### src/rtl/tt_sweep_reader_if.sv
`default_nettype none
// ============================================================================
// Module   : tt_sweep_reader_if
// Brief    : Bundle between the truth-table sweep reader, its FUT and scoreboard.
// Revision : 1.0
// ============================================================================
// The assembled table is named truth_table because "table" is a reserved word.
interface tt_sweep_reader_if;
    logic         start;
    logic [127:0] expected;
    logic         x0;
    logic         x1;
    logic         x2;
    logic         x3;
    logic         x4;
    logic         x5;
    logic         x6;
    logic         out;
    logic         busy;
    logic         done;
    logic [127:0] truth_table;
    logic         match;
    logic [7:0]   weight;

    modport master (
        output start, expected, out,
        input  x0, x1, x2, x3, x4, x5, x6, busy, done, truth_table, match, weight
    );

    modport slave (
        input  start, expected, out,
        output x0, x1, x2, x3, x4, x5, x6, busy, done, truth_table, match, weight
    );
endinterface
`default_nettype wire

### src/rtl/tt_sweep_reader.sv
`default_nettype none
// ============================================================================
// Module   : tt_sweep_reader
// Brief    : Drives all 128 minterms into a FUT, assembles its truth table,
//            and reports match against a reference plus onset weight.
// Revision : 1.0
// ============================================================================
module tt_sweep_reader #(
    parameter int LAT = 0
) (
    input  logic              clk,
    input  logic              rst,
    tt_sweep_reader_if.slave  bus
);

    typedef enum logic [1:0] {
        S_IDLE  = 2'd0,
        S_SWEEP = 2'd1,
        S_DRAIN = 2'd2,
        S_DONE  = 2'd3
    } state_t;

    localparam logic [2:0] c_drain_last = (LAT > 0) ? 3'(LAT - 1) : 3'd0;

    state_t       r_state;
    state_t       w_state_nxt;
    logic [6:0]   r_idx;
    logic [2:0]   r_drain;
    logic [127:0] r_expected;
    logic [127:0] r_table;
    logic [127:0] w_table_nxt;
    logic [7:0]   r_weight;
    logic [7:0]   w_weight_nxt;
    logic         r_match;
    logic         w_accept;
    logic         w_enter_done;
    logic         w_drive;
    logic         w_smp_vld;
    logic [6:0]   w_smp_idx;
    logic [6:0]   w_x;

    assign w_accept = bus.start && ((r_state == S_IDLE) || (r_state == S_DONE));
    assign w_drive  = (r_state == S_SWEEP) || (r_state == S_DRAIN);

    always_ff @(posedge clk) begin
        if (rst) begin
            r_state <= S_IDLE;
        end else begin
            r_state <= w_state_nxt;
        end
    end

    always_comb begin
        w_state_nxt  = r_state;
        w_enter_done = 1'b0;
        case (r_state)
            S_IDLE:  if (bus.start) w_state_nxt = S_SWEEP;
            S_SWEEP: if (r_idx == 7'd127) w_state_nxt = (LAT == 0) ? S_DONE : S_DRAIN;
            S_DRAIN: if (r_drain == c_drain_last) w_state_nxt = S_DONE;
            S_DONE:  w_state_nxt = bus.start ? S_SWEEP : S_IDLE;
            default: w_state_nxt = S_IDLE;
        endcase
        if (w_drive && (w_state_nxt == S_DONE)) begin
            w_enter_done = 1'b1;
        end
    end

    // Valid/index delay line aligns each sample with the FUT response latency.
    generate
        if (LAT == 0) begin : g_lat_zero
            assign w_smp_vld = (r_state == S_SWEEP);
            assign w_smp_idx = r_idx;
        end else begin : g_lat_pipe
            logic [LAT-1:0] r_dv;
            logic [6:0]     r_di [LAT];

            always_ff @(posedge clk) begin
                if (rst) begin
                    r_dv <= '0;
                    for (int k = 0; k < LAT; k++) r_di[k] <= '0;
                end else begin
                    r_dv[0] <= (r_state == S_SWEEP);
                    r_di[0] <= r_idx;
                    for (int k = 1; k < LAT; k++) begin
                        r_dv[k] <= r_dv[k-1];
                        r_di[k] <= r_di[k-1];
                    end
                end
            end

            assign w_smp_vld = r_dv[LAT-1];
            assign w_smp_idx = r_di[LAT-1];
        end
    endgenerate

    always_comb begin
        w_table_nxt  = r_table;
        w_weight_nxt = r_weight;
        if (w_smp_vld) begin
            w_table_nxt[w_smp_idx] = bus.out;
            w_weight_nxt           = r_weight + {7'd0, bus.out};
        end
    end

    always_ff @(posedge clk) begin
        if (rst) begin
            r_idx      <= '0;
            r_drain    <= '0;
            r_expected <= '0;
            r_table    <= '0;
            r_weight   <= '0;
            r_match    <= 1'b0;
        end else if (w_accept) begin
            r_expected <= bus.expected;
            r_table    <= '0;
            r_weight   <= '0;
            r_match    <= 1'b0;
            r_idx      <= '0;
            r_drain    <= '0;
        end else begin
            if ((r_state == S_SWEEP) && (r_idx != 7'd127)) r_idx <= r_idx + 7'd1;
            r_drain  <= (r_state == S_DRAIN) ? r_drain + 3'd1 : 3'd0;
            r_table  <= w_table_nxt;
            r_weight <= w_weight_nxt;
            // Compare the table including the final sample landing on this edge.
            if (w_enter_done) r_match <= (w_table_nxt == r_expected);
        end
    end

    assign w_x = w_drive ? r_idx : 7'd0;
    assign {bus.x6, bus.x5, bus.x4, bus.x3, bus.x2, bus.x1, bus.x0} = w_x;
    assign bus.busy        = w_drive;
    assign bus.done        = (r_state == S_DONE);
    assign bus.truth_table = r_table;
    assign bus.match       = r_match;
    assign bus.weight      = r_weight;

endmodule
`default_nettype wire
### src/flat_wrapper.sv
// flat-port wrapper written by rule: the top's interface ports become plain ports
module tt_sweep_reader_flat 
#(
    parameter int LAT = 0
)
  (clk, rst, bus_start, bus_expected, bus_out, bus_x0, bus_x1, bus_x2, bus_x3, bus_x4, bus_x5, bus_x6, bus_busy, bus_done, bus_truth_table, bus_match, bus_weight);
  tt_sweep_reader_if bus_i ();
  input  logic clk;
  input  logic rst;
  input wire logic [$bits(bus_i.start)-1:0] bus_start;
  input wire logic [$bits(bus_i.expected)-1:0] bus_expected;
  input wire logic [$bits(bus_i.out)-1:0] bus_out;
  output wire logic [$bits(bus_i.x0)-1:0] bus_x0;
  output wire logic [$bits(bus_i.x1)-1:0] bus_x1;
  output wire logic [$bits(bus_i.x2)-1:0] bus_x2;
  output wire logic [$bits(bus_i.x3)-1:0] bus_x3;
  output wire logic [$bits(bus_i.x4)-1:0] bus_x4;
  output wire logic [$bits(bus_i.x5)-1:0] bus_x5;
  output wire logic [$bits(bus_i.x6)-1:0] bus_x6;
  output wire logic [$bits(bus_i.busy)-1:0] bus_busy;
  output wire logic [$bits(bus_i.done)-1:0] bus_done;
  output wire logic [$bits(bus_i.truth_table)-1:0] bus_truth_table;
  output wire logic [$bits(bus_i.match)-1:0] bus_match;
  output wire logic [$bits(bus_i.weight)-1:0] bus_weight;
  assign bus_i.start = bus_start;
  assign bus_i.expected = bus_expected;
  assign bus_i.out = bus_out;
  assign bus_x0 = bus_i.x0;
  assign bus_x1 = bus_i.x1;
  assign bus_x2 = bus_i.x2;
  assign bus_x3 = bus_i.x3;
  assign bus_x4 = bus_i.x4;
  assign bus_x5 = bus_i.x5;
  assign bus_x6 = bus_i.x6;
  assign bus_busy = bus_i.busy;
  assign bus_done = bus_i.done;
  assign bus_truth_table = bus_i.truth_table;
  assign bus_match = bus_i.match;
  assign bus_weight = bus_i.weight;
  tt_sweep_reader #(.LAT(LAT)) u_core (.clk(clk), .rst(rst), .bus(bus_i));
endmodule
### config.mk
export PLATFORM = asap7
export DESIGN_NAME = tt_sweep_reader_flat
export DESIGN_NICKNAME = d
export VERILOG_FILES = /design/src/rtl/tt_sweep_reader_if.sv /design/src/rtl/tt_sweep_reader.sv /design/src/flat_wrapper.sv
export SDC_FILE = /design/constraint.sdc
export NUM_CORES = 1
export LEC_CHECK = 0
export ABC_AREA = 0
export BUFFER_PORTS_ARGS = -buffer_cell BUFx2_ASAP7_75t_R
export CAP_MARGIN = 30
export CORE_MARGIN = 0.5
export CORE_UTILIZATION = 59
export CORNER = WC
export DETAILED_ROUTE_END_ITERATION = 8
export HOLD_SLACK_MARGIN = 8.0
export PLACE_DENSITY = 0.87
export SETUP_SLACK_MARGIN = 2.0
export SYNTH_ARGS = -nofsm -noshare
export SYNTH_HDL_FRONTEND = slang
export SYNTH_SLANG_ARGS = --single-unit
### constraint.sdc
# times in ps, capacitances in fF
create_clock -name clk -period 1630 [get_ports clk]
set_input_delay 81.5 -clock clk [delete_from_list [all_inputs] [get_ports clk]]
set_output_delay 81.5 -clock clk [all_outputs]
set_load 2 [all_outputs]
## After elaboration in Yosys (flattened, before gate mapping)

Index checks and enable logic that the tools add are counted.

- Register bits: 277
- Input port bits: 132
- Output and inout port bits: 146
- Logic and storage cells: 41

- $add $sub $neg: 3
- $lt $le $gt $ge: 2
- Equality and inequality tests: 7
- Multiplexer cells: 11
- Bitwise gates (word level): 1
- Reductions and logical operators: 10

Operators by type and width:

| kind | number |
|---|---|
| $bwmux 128 | 1 |
| $eq 128x128->1 | 1 |
| $mux 128 | 1 |
| $add 8x1->8 | 1 |
| $lt 7x8->1 const B | 1 |
| $pmux 2 s4 | 1 |
| $add 7x1->7 const B | 1 |
| $demux 1 s7 | 1 |
| $eq 7x7->1 const B | 1 |
| $ge 7x1->1 const B | 1 |
| $mux 7 | 1 |
| $ne 7x7->1 const B | 1 |
| $eq 2x2->1 const B | 3 |
| $mux 2 | 3 |
| $logic_and 1x1->1 | 4 |
| $add 3x1->3 const B | 1 |
| $logic_not 3->1 | 1 |
| $mux 1 | 3 |
| $reduce_or 3->1 | 1 |
| $eq 2x1->1 const B | 1 |
| $logic_not 2->1 | 1 |
| $logic_or 1x1->1 | 2 |
| $reduce_or 2->1 | 1 |
| $not 1->1 | 1 |

## Longest topological paths before layout

Gate-level depths: netlist of run 1.

- Depth after elaboration: 7
- Gate-level depth with buffers: 12
- Gate-level depth less buffers: 9

## Worst setup path before layout of run 1

Ideal clock, no wire load.

- Path type: register to register
- From: register u_core.r_idx[6]
- To: register u_core.r_match (netlist: u_core.bus.match)
- Library setup time: 28.6 ps
- Data arrival time: 575.7 ps
- Required time: 1601.4 ps
- Slack: 1025.7 ps
- Cell stages (with the launch flop): 12
- Buffers on the path: 2
- Period minus slack after synthesis: 604.3 ps
- Path through: DFFHQNx1 > INVx1 > AND4x1 > BUFx3 > BUFx4f > NAND2x1 > AO21x2 > XOR2x2 > AND5x1 > AND4x1 > AND5x2 > AO31x2

- Word-level cells in the longest chain between the ends: 7
- Elaborated cells on any way between the ends: 14

RTL lines:

| item | RTL line | RTL |
|---|---|---|
| from (decl) | tt_sweep_reader.sv:27 | `logic [6:0] r_idx;` |
| from (signal assigned) | tt_sweep_reader.sv:121 | `if ((r_state == S_SWEEP) && (r_idx != 7'd127)) r_idx <= r_idx + 7'd1;` |
| $lt 7x8->1 (implied by the code) or $ge 7x1->1 (tied branches) | tt_sweep_reader.sv:100 | `w_table_nxt[w_smp_idx] = bus.out;` |
| $logic_and 1x1->1 (implied by the code) | tt_sweep_reader.sv:100 |  |
| $mux 1 (implied by the code) | tt_sweep_reader.sv:100 |  |
| $demux 1 s7 | tt_sweep_reader.sv:100 |  |
| $bwmux 128 | tt_sweep_reader.sv:100 |  |
| $mux 128 | tt_sweep_reader.sv:99 | `if (w_smp_vld) begin` |
| $eq 128x128->1 | tt_sweep_reader.sv:126 | `if (w_enter_done) r_match <= (w_table_nxt == r_expected);` |
| to (signal assigned) | tt_sweep_reader.sv:126 |  |
| to (decl) | tt_sweep_reader.sv:34 | `logic r_match;` |

Several ways; a longest one is shown, not always the timed one.
A chain may end at the register's enable or synchronous reset.

## Worst setup path in the final report of run 1

- From: register u_core.r_state[0]
- To: register u_core.r_match (netlist: u_core.bus.match)

- Word-level cells in the longest chain between the ends: 5
- Elaborated cells on any way between the ends: 17

RTL lines:

| item | RTL line | RTL |
|---|---|---|
| from (decl) | tt_sweep_reader.sv:25 | `state_t r_state;` |
| from (signal assigned) | tt_sweep_reader.sv:49 | `r_state <= w_state_nxt;` |
| $eq 2x2->1 (tied with other cells) | tt_sweep_reader.sv:42, tt_sweep_reader.sv:56 |  |
| $pmux 2 s4 | tt_sweep_reader.sv:56 | `case (r_state)` |
| $eq 2x2->1 | tt_sweep_reader.sv:63 | `if (w_drive && (w_state_nxt == S_DONE)) begin` |
| $logic_and 1x1->1 | tt_sweep_reader.sv:63 |  |
| $mux 1 | tt_sweep_reader.sv:63 |  |

Several ways; a longest one is shown, not always the timed one.

==> results.txt, run 1 <==
required time worst endpoint = 1756 ps
cts bufs inserted = 35
P&R area growth vs syn = 10.4%
Min-Delay Path Class = in2reg
commonest non-fill, non-tap cell in the layout = BUFx2
GP Congestion = 0.682
Root Buffer = BUFx4
Synth Cell Area = 220 um^2
Crit Path Category = reg2reg
Synth Warn # = 1
routed wl M4 = 1.01 mm
die area = 413 um^2
Synthesized Nets = 1899
row count = 71
Final WS setup = 805 ps
WL M2 = 1.90 mm
starting density of the core = 59.7%
Max clock buf depth = 3
total gr overflow = 0
vias in the first global route = 14968
synth top area cells = DFFHQNx1, NAND2x1, OA211x2, BUFx2, AND3x1
Max IR drop VDD = 0.000532 V
Die Y = 20.3 um
largest net degree at the start of global routing = 106
die extent in x = 20.3 um
Crit Path Max Fanout = 28
total number of vias = 17177
GRT Total Usage = 16.6%
Avg Cell Area, Syn = 0.125 um^2
pre-CTS setup slack = 826 ps
Distinct cells, synth = 48
M3 WL = 2.80 mm
Worst-path clk slew = 24 ps
status = completed
RSZ-0062 raised after global routing = false
H-tree depth = 2
Worst EP arrival = 950 ps
DR WL/cell = 2.75 um
Fin. Hold Viols = 0
CTS Sinks = 277
design area = 243 um^2
pin slew with the least headroom to its limit = 292 ps
largest delay contributor family on the critical path = simple AND/OR/NAND/NOR gates
Slew Viols, Final = 0
sequential area share after synthesis = 36.7%
fin crit period = 825 ps
Ports = 278
DRC violations left = 0
DRT iter0 DRCs = 491
Buf/Inv on CP = 2
maxcap violations = 0
Leakage Power = 3220 nW
first-pass GRT wire length = 8.46 mm
area leader, netlist = DFFHQNx1
Finish-stage setup viols = 0
CP max stage cell = DFFHQNx1
Final nets = 2108
achievable frequency = 1210 MHz
Core Box Area = 369 um^2
most frequent cells in the layout = BUFx2, DFFHQNx1, NAND2x1
CP max stage delay = 141 ps
Final ANT Viol Nets = 0
Period Utilization, post-route = 50.6%
Worst Setup End Kind = flop
CP Cell Sequence = INVx2 -> AND5x2 -> BUFx2 -> AND3x1 -> OA33x2 -> AND5x1 -> AND5x1 -> AND4x1 -> AND5x2 -> AO31x2
Async SR Flop Fraction = 0%
Slew HR = 8.62%
DP Area = 224 um^2
# diodes = 0
post-synth top area share = 36.7%
clock latency on the worst-skew pair = 144 ps
drt total wl = 5.89 mm
Syn Inst Count = 1767
pwr/cell area = 1470 mW/mm^2
average vias per placed instance = 8.02
Fin Setup TNS = 0 ps
Setup Skew = 12.7 ps
Seq cells post-synth = 277
TritonCTS clock tree = done
cts repair resizes = 0
dpl hpwl = 4.17 mm
Worst setup SP type = flop
IO Port Bufs = 277
drt first pass iters = 4
share of post-route cells with drive strength above 1 = 44.0%
Synth Flop Type = DFFHQNx1
cell families (layout without fill, tap and decap cells):
| group | count (synthesis) | in the layout | share of synthesized area (%) |
|---|---|---|---|
| buffers and inverters | 418 | 651 | 13.3 |
| AO/OA/AOI/OAI | 378 | 378 | 18.9 |
| flip-flops | 277 | 277 | 36.7 |
| XOR/XNOR | 61 | 61 | 4.48 |
| AND/OR/NAND/NOR | 633 | 633 | 26.6 |
state kept, by name, indices dropped and copies added (netlist names):
register / count
u_core.r_drain: 3
u_core.r_expected: 128
u_core.r_idx: 7
u_core.bus.weight: 8
u_core.bus.match: 1
u_core.r_state: 2
u_core.bus.truth_table: 128
power by group:
group	switching, mW	internal [mW]
logic	0.0199	0.0248
registers	0.00757	0.166
clock network	0.0576	0.0786
total	0.0850	0.270
cell type report:
cell class	count	area [um^2]
clock inverter	2	0.146
clock buffer	59	8.76
sequential	277	80.8
timing repair buffer	432	31.7
tap	142	4.14
inverter	158	7.26
fill	1677	126
multi-input combinational	1072	110
worst paths after layout:
check	startpoint	endpoint	slack [ps]	cells past startpoint
hold reg to reg	u_core.bus.weight[7]$_SDFFE_PP0P_	u_core.bus.weight[7]$_SDFFE_PP0P_	105	2
setup / recovery	u_core.r_state[0]$_SDFF_PP0_	u_core.bus.match$_SDFFE_PP0P_	805	10
setup reg to reg	u_core.r_state[0]$_SDFF_PP0_	u_core.bus.match$_SDFFE_PP0P_	805	10
hold / removal	bus_expected[1]	u_core.r_expected[1]$_SDFFE_PP0P_	14	3
what timing repair did:
action / in CTS / in global routing
hold buffers: 130 / 12
setup buffers: 0 / 0
endpoints found under the hold margin: 130 / 12
layer usage:
layer / track usage (%) / vias to the layer above / part of all wire, %
M2: 38.7 / 9003 / 32
M5: 3.31 / 6 / 3.1
M7: 0 / - / 0
M1: - / 6216 / -
M3: 33.0 / 1698 / 47
M4: 6.32 / 254 / 17
M6: 0 / 0 / 0.017
cells in the mapped netlist, drive strengths merged (16+ instances only):
library cell  count
OR2              18
AND5             20
OR3              46
NOR2             60
OA211           136
BUF             260
INV             158
AO21            108
AND3            141
DFFHQN          277
AOI21            29
AOI22            16
OA21             40
NAND2           225
OAI21            29
AND4             37
AND2             77
XOR2             18
XNOR2            43
through the flow:
stage                     cells  hold slack (ps)  power, mW  util (%)
final                      2142             13.9      0.358      65.9
after global routing       2142             8.02      0.364      65.9
after CTS                  2130             11.7      0.355      65.7
after detailed placement   1939              104      0.221      60.7
after global placement     1939              102      0.220      60.7
after floorplan            1767             72.8      0.217         -
tightest hold or removal path: cells and delay by family:
| kind | cells | cell delay [ps] |
|---|---|---|
| AO/OA/AOI/OAI | 1 | 46 |
| buffers and inverters | 2 | 49 |
Power figures use the tool's default switching activity.
==> run 2, diff against run 1 <==
--- a/config.mk
+++ b/config.mk
@@ -9,11 +9,11 @@
 export BUFFER_PORTS_ARGS = -buffer_cell BUFx2_ASAP7_75t_R
 export CAP_MARGIN = 30
 export CORE_MARGIN = 0.5
-export CORE_UTILIZATION = 59
+export CORE_UTILIZATION = 52
 export CORNER = WC
 export DETAILED_ROUTE_END_ITERATION = 8
 export HOLD_SLACK_MARGIN = 8.0
-export PLACE_DENSITY = 0.87
+export PLACE_DENSITY = 0.81
 export SETUP_SLACK_MARGIN = 2.0
 export SYNTH_ARGS = -nofsm -noshare
 export SYNTH_HDL_FRONTEND = slang
==> constraint.sdc (replaced) <==
# times in ps, capacitances in fF
create_clock -name clk -period 680 [get_ports clk]
set_input_delay 34 -clock clk [delete_from_list [all_inputs] [get_ports clk]]
set_output_delay 34 -clock clk [all_outputs]
set_load 2 [all_outputs]
==> run 2 against run 1 <==
  * Combinational power grew to 2.9 times the previous value
  * First-iteration DRC count grew 3.9%
  * Final area grew 11%
  * Critical path depth is the same
  * Global-route usage shrank 0.23 points
  * Largest power group unchanged
==> results.txt, run 2 (synthesis gave the netlist of run 1 again) <==
first-pass GRT wire length = 9.32 mm (was 8.46 mm)
Hold Path Stages = 5 (was 3)
Max IR drop VDD = 0.00170 V (was 0.000532 V)
worst reg2reg endpoint = u_core.bus.match$_SDFFE_PP0P_ (unchanged)
Reg2Reg Depth = 10 (unchanged)
Final ANT Viol Nets = 0 (unchanged)
Min-Delay Path Class = in2reg (unchanged)
largest net degree at the start of global routing = 89 (was 106)
most frequent cells in the layout = BUFx2, DFFHQNx1, NAND2x1 (unchanged)
average vias per placed instance = 7.55 (was 8.02)
Die Y = 21.6 um (was 20.3 um)
status = completed (unchanged)
Fin. Hold Viols = 0 (unchanged)
Period Utilization, post-route = 99.7% (was 50.6%)
Finish-stage setup viols = 0 (unchanged)
# diodes = 0 (unchanged)
worst r2r src = u_core.r_idx[5]$_SDFFE_PP0P_ (was u_core.r_state[0]$_SDFF_PP0_)
Max clock buf depth = 3 (unchanged)
TritonCTS clock tree = done (unchanged)
IO Port Bufs = 277 (unchanged)
Setup Skew = 10.5 ps (was 12.7 ps)
cts bufs inserted = 36 (was 35)
r2r setup slk = 2 ps (was 805 ps)
P&R area growth vs syn = 22.1% (was 10.4%)
required time worst endpoint = 801 ps (was 1756 ps)
clock latency on the worst-skew pair = 145 ps (was 144 ps)
Root Buffer = BUFx4 (unchanged)
hold path startpoint = bus_expected[8] (was bus_expected[1])
starting density of the core = 52.3% (was 59.7%)
Slew Viols, Final = 0 (unchanged)
fin crit period = 678 ps (was 825 ps)
H-tree depth = 2 (unchanged)
CTS Sinks = 277 (unchanged)
Crit Path Category = reg2reg (unchanged)
GP Congestion = 0.644 (was 0.682)
DR WL/cell = 2.60 um (was 2.75 um)
Worst setup SP type = flop (unchanged)
placed cell count = 2003 (was 1939)
dpl hpwl = 4.64 mm (was 4.17 mm)
total number of vias = 18729 (was 17177)
RSZ-0062 raised after global routing = false (unchanged)
Final nets = 2439 (was 2108)
row count = 76 (was 71)
vias in the first global route = 16817 (was 14968)
DRC violations left = 0 (unchanged)
maxcap violations = 0 (unchanged)
GRT Total Usage = 16.4% (was 16.6%)
total gr overflow = 0 (unchanged)
Crit Path Max Fanout = 10 (was 28)
Ports = 278 (unchanged)
Core Box Area = 421 um^2 (was 369 um^2)
drt first pass iters = 4 (unchanged)
Slew HR = 13.9% (was 8.62%)
share of post-route cells with drive strength above 1 = 52.0% (was 44.0%)
pin slew with the least headroom to its limit = 275 ps (was 292 ps)
Worst Setup End Kind = flop (unchanged)
drt total wl = 6.46 mm (was 5.89 mm)
Hold Crit Endpoint = u_core.r_expected[8]$_SDFFE_PP0P_ (was u_core.r_expected[1]$_SDFFE_PP0P_)
commonest non-fill, non-tap cell in the layout = BUFx2 (unchanged)
die extent in x = 21.6 um (was 20.3 um)
die area = 465 um^2 (was 413 um^2)
DP Area = 229 um^2 (was 224 um^2)
Worst EP arrival = 799 ps (was 950 ps)
number of fill cells = 1950 (was 1677)
Worst-path clk slew = 23 ps (was 24 ps)
DRT iter0 DRCs = 510 (was 491)
Leakage Power = 3750 nW (was 3220 nW)
pwr/cell area = 3250 mW/mm^2 (was 1470 mW/mm^2)
Post-Layout Cell Count = 2482 (was 2142)
achievable frequency = 1480 MHz (was 1210 MHz)
design area = 269 um^2 (was 243 um^2)
-- run 2: final cells by class --
| type | instances | area (um^2) | share of cell area [%] |
|---|---|---|---|
| Clock inverter | 1 | 0.0729 | 0.0271 |
| Multi-Input combinational cell | 1072 | 110 | 41.0 |
| Timing Repair Buffer | 762 | 57.5 | 21.4 |
| Inverter | 158 | 7.26 | 2.70 |
| Clock buffer | 60 | 8.57 | 3.19 |
| Tap cell | 152 | 4.43 | 1.65 |
| Sequential cell | 277 | 80.8 | 30.1 |
-- run 2: worst max-delay path by stage --
stage | from | to | slack [ps] | cells past startpoint
6_report | u_core.r_idx[5]$_SDFFE_PP0P_ | u_core.bus.match$_SDFFE_PP0P_ | 2 | 10
4_1_cts | u_core.r_state[0]$_SDFF_PP0_ | u_core.bus.match$_SDFFE_PP0P_ | 6 | 11
5_1_grt | u_core.r_idx[1]$_SDFFE_PP0P_ | u_core.bus.match$_SDFFE_PP0P_ | 1 | 11
3_3_place_gp | u_core.r_idx[1]$_SDFFE_PP0P_ | u_core.bus.match$_SDFFE_PP0P_ | 9 | 11
3_5_place_dp | u_core.r_idx[1]$_SDFFE_PP0P_ | u_core.bus.match$_SDFFE_PP0P_ | -3 | 11
2_1_floorplan | u_core.r_idx[6]$_SDFFE_PP0P_ | u_core.bus.match$_SDFFE_PP0P_ | 76 | 11
-- run 2: report_power, final --
group | switching, mW | internal (mW)
clock network | 0.138 | 0.181
logic | 0.0552 | 0.0791
registers | 0.0186 | 0.398
total | 0.212 | 0.658
-- run 2: metrics by stage --
| step | util, % | worst slack [ps] | power [mW] | hold WS (ps) | TNS (ps) |
|---|---|---|---|---|---|
| CTS | 63.3 | 5.87 | 0.866 | 8.68 | 0 |
| global placement | 54.4 | 9.18 | 0.527 | 72.8 | 0 |
| global route | 63.8 | 1.37 | 0.890 | 7.94 | 0 |
| finish | 63.8 | 2.09 | 0.873 | 16.9 | 0 |
| detailed placement | 54.4 | -3.04 | 0.527 | 72.7 | -3.04 |
| floorplan | - | 75.7 | 0.517 | 25.3 | 0 |
-- run 2: timing repair --
item,4_1_cts,5_1_grt
endpoints found under the hold margin,135,10
setup buffers,1,15
hold buffers,392,10
resized for setup,2,6
pin swaps,0,1
setup endpoints to repair,1,1
-- run 2: worst max-delay path, cell delays in order (launching register included) --
cell	delay, ps
DFFHQNx1	103
BUFx2	54
AND4x1	98
BUFx3	71
AND3x1	44
AO21x1	35
XNOR2x2	40
AND4x1	55
AND4x1	50
AND5x1	66
AO31x2	35
-- run 2: metal layers --
layer	wire length, um	vias up	GRT usage (%)
M3	3180	1664	34.0
M6	3	0	0
M7	0	-	0
M1	-	6874	-
M2	2080	9902	36.6
M5	228	2	3.50
M4	969	287	5.93
==> run 3, diff against run 2 <==
--- a/config.mk
+++ b/config.mk
@@ -13,7 +13,7 @@
 export CORNER = WC
 export DETAILED_ROUTE_END_ITERATION = 8
 export HOLD_SLACK_MARGIN = 8.0
-export PLACE_DENSITY = 0.81
+export PLACE_DENSITY = 0.86
 export SETUP_SLACK_MARGIN = 2.0
 export SYNTH_ARGS = -nofsm -noshare
 export SYNTH_HDL_FRONTEND = slang
==> run 3 against run 2 <==
  * Via count up 1.9%
  * Die area unchanged
  * Combinational power up 4%
  * Flip-flop and latch count unchanged
  * Worst setup slack better by 0.80 ps
  * Sequential power about the same
  * Global-route usage up 0.55 points
  * Critical endpoint unchanged
  * Largest cell class unchanged
==> results.txt, run 3 (synthesis gave the netlist of run 1 again) <==
status = completed (unchanged)
Hold Crit Endpoint = u_core.r_expected[17]$_SDFFE_PP0P_ (was u_core.r_expected[8]$_SDFFE_PP0P_)
Worst EP arrival = 804 ps (was 799 ps)
Slew Viols, Final = 0 (unchanged)
clock latency on the worst-skew pair = 151 ps (was 145 ps)
total number of vias = 19078 (was 18729)
hold path startpoint = bus_expected[17] (was bus_expected[8])
worst reg2reg endpoint = u_core.bus.match$_SDFFE_PP0P_ (unchanged)
row count = 76 (unchanged)
CP Cell Sequence = BUFx2 -> AND4x1 -> BUFx6f -> AOI21x1 -> OA33x2 -> AND5x1 -> AND5x1 -> AND4x1 -> AND5x2 -> AO31x2 (was BUFx2 -> AND4x1 -> BUFx3 -> AND3x1 -> AO21x1 -> XNOR2x2 -> AND4x1 -> AND4x1 -> AND5x1 -> AO31x2)
CTS Sinks = 277 (unchanged)
maxcap violations = 0 (unchanged)
most frequent cells in the layout = BUFx2, DFFHQNx1, NAND2x1 (unchanged)
P&R area growth vs syn = 22.9% (was 22.1%)
fin crit period = 677 ps (was 678 ps)
register area = 80.8 um^2 (unchanged)
Period Utilization, post-route = 99.6% (was 99.7%)
Core Box Area = 421 um^2 (unchanged)
DRT iter0 DRCs = 511 (was 510)
Multi-input gate area = 110 um^2 (about the same)
starting density of the core = 52.3% (unchanged)
average vias per placed instance = 7.59 (was 7.55)
Final ANT Viol Nets = 0 (unchanged)
largest delay contributor family on the critical path = simple AND/OR/NAND/NOR gates (unchanged)
H-tree depth = 2 (unchanged)
Crit Path Category = reg2reg (unchanged)
DR WL/cell = 2.73 um (was 2.60 um)
GRT Total Usage = 17.0% (was 16.4%)
Max clock buf depth = 3 (unchanged)
first-pass GRT wire length = 9.56 mm (was 9.32 mm)
CP max stage cell = DFFHQNx2 (was DFFHQNx1)
Hold Path Stages = 5 (unchanged)
Leakage Power = 3740 nW (was 3750 nW)
worst r2r src = u_core.r_state[1]$_SDFF_PP0_ (was u_core.r_idx[5]$_SDFFE_PP0P_)
Final nets = 2472 (was 2439)
Ports = 278 (unchanged)
IO Port Bufs = 277 (unchanged)
power consumption = 871 uW (was 873 uW)
Final WS setup = 2.89 ps (was 2.09 ps)
drt first pass iters = 5 (was 4)
die extent in x = 21.6 um (unchanged)
# diodes = 0 (unchanged)
Finish-stage setup viols = 0 (unchanged)
pre-CTS setup slack = 11.4 ps (was -3.04 ps)
required time worst endpoint = 807 ps (was 801 ps)
TritonCTS clock tree = done (unchanged)
Min-Delay Path Class = in2reg (unchanged)
Crit Path Max Fanout = 20 (was 10)
largest net degree at the start of global routing = 106 (was 89)
GP Congestion = 0.666 (was 0.644)
vias in the first global route = 16818 (was 16817)
pwr/cell area = 3220 mW/mm^2 (was 3250 mW/mm^2)
die area = 465 um^2 (unchanged)
Fin. Hold Viols = 0 (unchanged)
r2r setup slk = 3 ps (was 2 ps)
share of post-route cells with drive strength above 1 = 52.8% (was 52.0%)
DRC violations left = 0 (unchanged)
total gr overflow = 0 (unchanged)
Worst setup SP type = flop (unchanged)
Slew HR = 21.5% (was 13.9%)
Reg2Reg Depth = 10 (unchanged)
pin slew with the least headroom to its limit = 251 ps (was 275 ps)
Setup Skew = 15.8 ps (was 10.5 ps)
Buf/Inv on CP = 2 (unchanged)
achievable frequency = 1480 MHz (about the same)
Fin Setup TNS = 0 ps (unchanged)
number of fill cells = 1912 (was 1950)
Root Buffer = BUFx4 (unchanged)
CP max stage delay = 120 ps (was 103 ps)
cts bufs inserted = 35 (was 36)
drt total wl = 6.87 mm (was 6.46 mm)
Worst-path clk slew = 24 ps (was 23 ps)
RSZ-0062 raised after global routing = false (unchanged)
dpl hpwl = 4.69 mm (was 4.64 mm)
Max IR drop VDD = 0.00164 V (was 0.00170 V)
Die Y = 21.6 um (unchanged)
Worst Setup End Kind = flop (unchanged)
commonest non-fill, non-tap cell in the layout = BUFx2 (unchanged)
==> run 3: cell types whose count changed in the layout (fill, tap and decap cells not counted), sizes merged <==
cell,delta
BUF,+30
INV,+1
==> run 3: through the flow <==
| stage | cells | hold slack, ps | utilization, % | area (um^2) |
|---|---|---|---|---|
| 2_1_floorplan | 1767 | 25.3 | - | 220 |
| 3_3_place_gp | 2000 | 70.5 | 54.4 | 229 |
| 3_5_place_dp | 2000 | 71.8 | 54.4 | 229 |
| 4_1_cts | 2452 | 8.02 | 63.1 | 266 |
| 5_1_grt | 2513 | 5.75 | 64.2 | 271 |
| 6_report | 2513 | 14.5 | 64.2 | 271 |
==> run 3: worst max path at each step <==
stage,cells after the start,start,to,slack (ps)
CTS,11,u_core.r_state[1]$_SDFF_PP0_,u_core.bus.match$_SDFFE_PP0P_,5
detailed placement,10,u_core.r_state[1]$_SDFF_PP0_,u_core.bus.match$_SDFFE_PP0P_,11
floorplan,11,u_core.r_idx[6]$_SDFFE_PP0P_,u_core.bus.match$_SDFFE_PP0P_,76
global placement,10,u_core.r_state[1]$_SDFF_PP0_,u_core.bus.match$_SDFFE_PP0P_,15
finish,10,u_core.r_state[1]$_SDFF_PP0_,u_core.bus.match$_SDFFE_PP0P_,3
global route,11,u_core.r_idx[0]$_SDFFE_PP0P_,u_core.bus.match$_SDFFE_PP0P_,4
==> run 3: report_power, final <==
group	total, mW	internal [mW]	switching, mW
Sequential	0.418	0.398	0.0189
Clock	0.312	0.172	0.139
Combinational	0.142	0.0814	0.0574
==> run 3: what timing repair did <==
action	in CTS	in global routing
endpoints found under the setup margin	0	1
endpoints found under the hold margin	148	60
setup buffers	0	1
hold buffers	394	60
gates resized for setup	0	11
==> run 3: layer usage <==
layer	GRT usage, %	wire length [um]
M4	6.78	1130
M3	34.6	3330
M5	4.89	320
M2	36.7	2080
M6	0	6
M7	0	0
==> run 3: cell type report <==
class | instances | share of cell area, %
multi-input combinational | 1072 | 40.7
sequential | 277 | 29.9
timing repair buffer | 796 | 22.1
clock buffer | 56 | 3.00
inverter | 158 | 2.68
tap | 152 | 1.64
clock inverter | 2 | 0.0539
==> run 3: worst register-to-register path, stage by stage, from the launching register on <==
cell and delay (ps):
DFFHQNx2 120, BUFx2 54, AND4x1 50, BUFx6f 55
AOI21x1 51, OA33x2 48, AND5x1 61, AND5x1 59
AND4x1 55, AND5x2 66, AO31x2 33
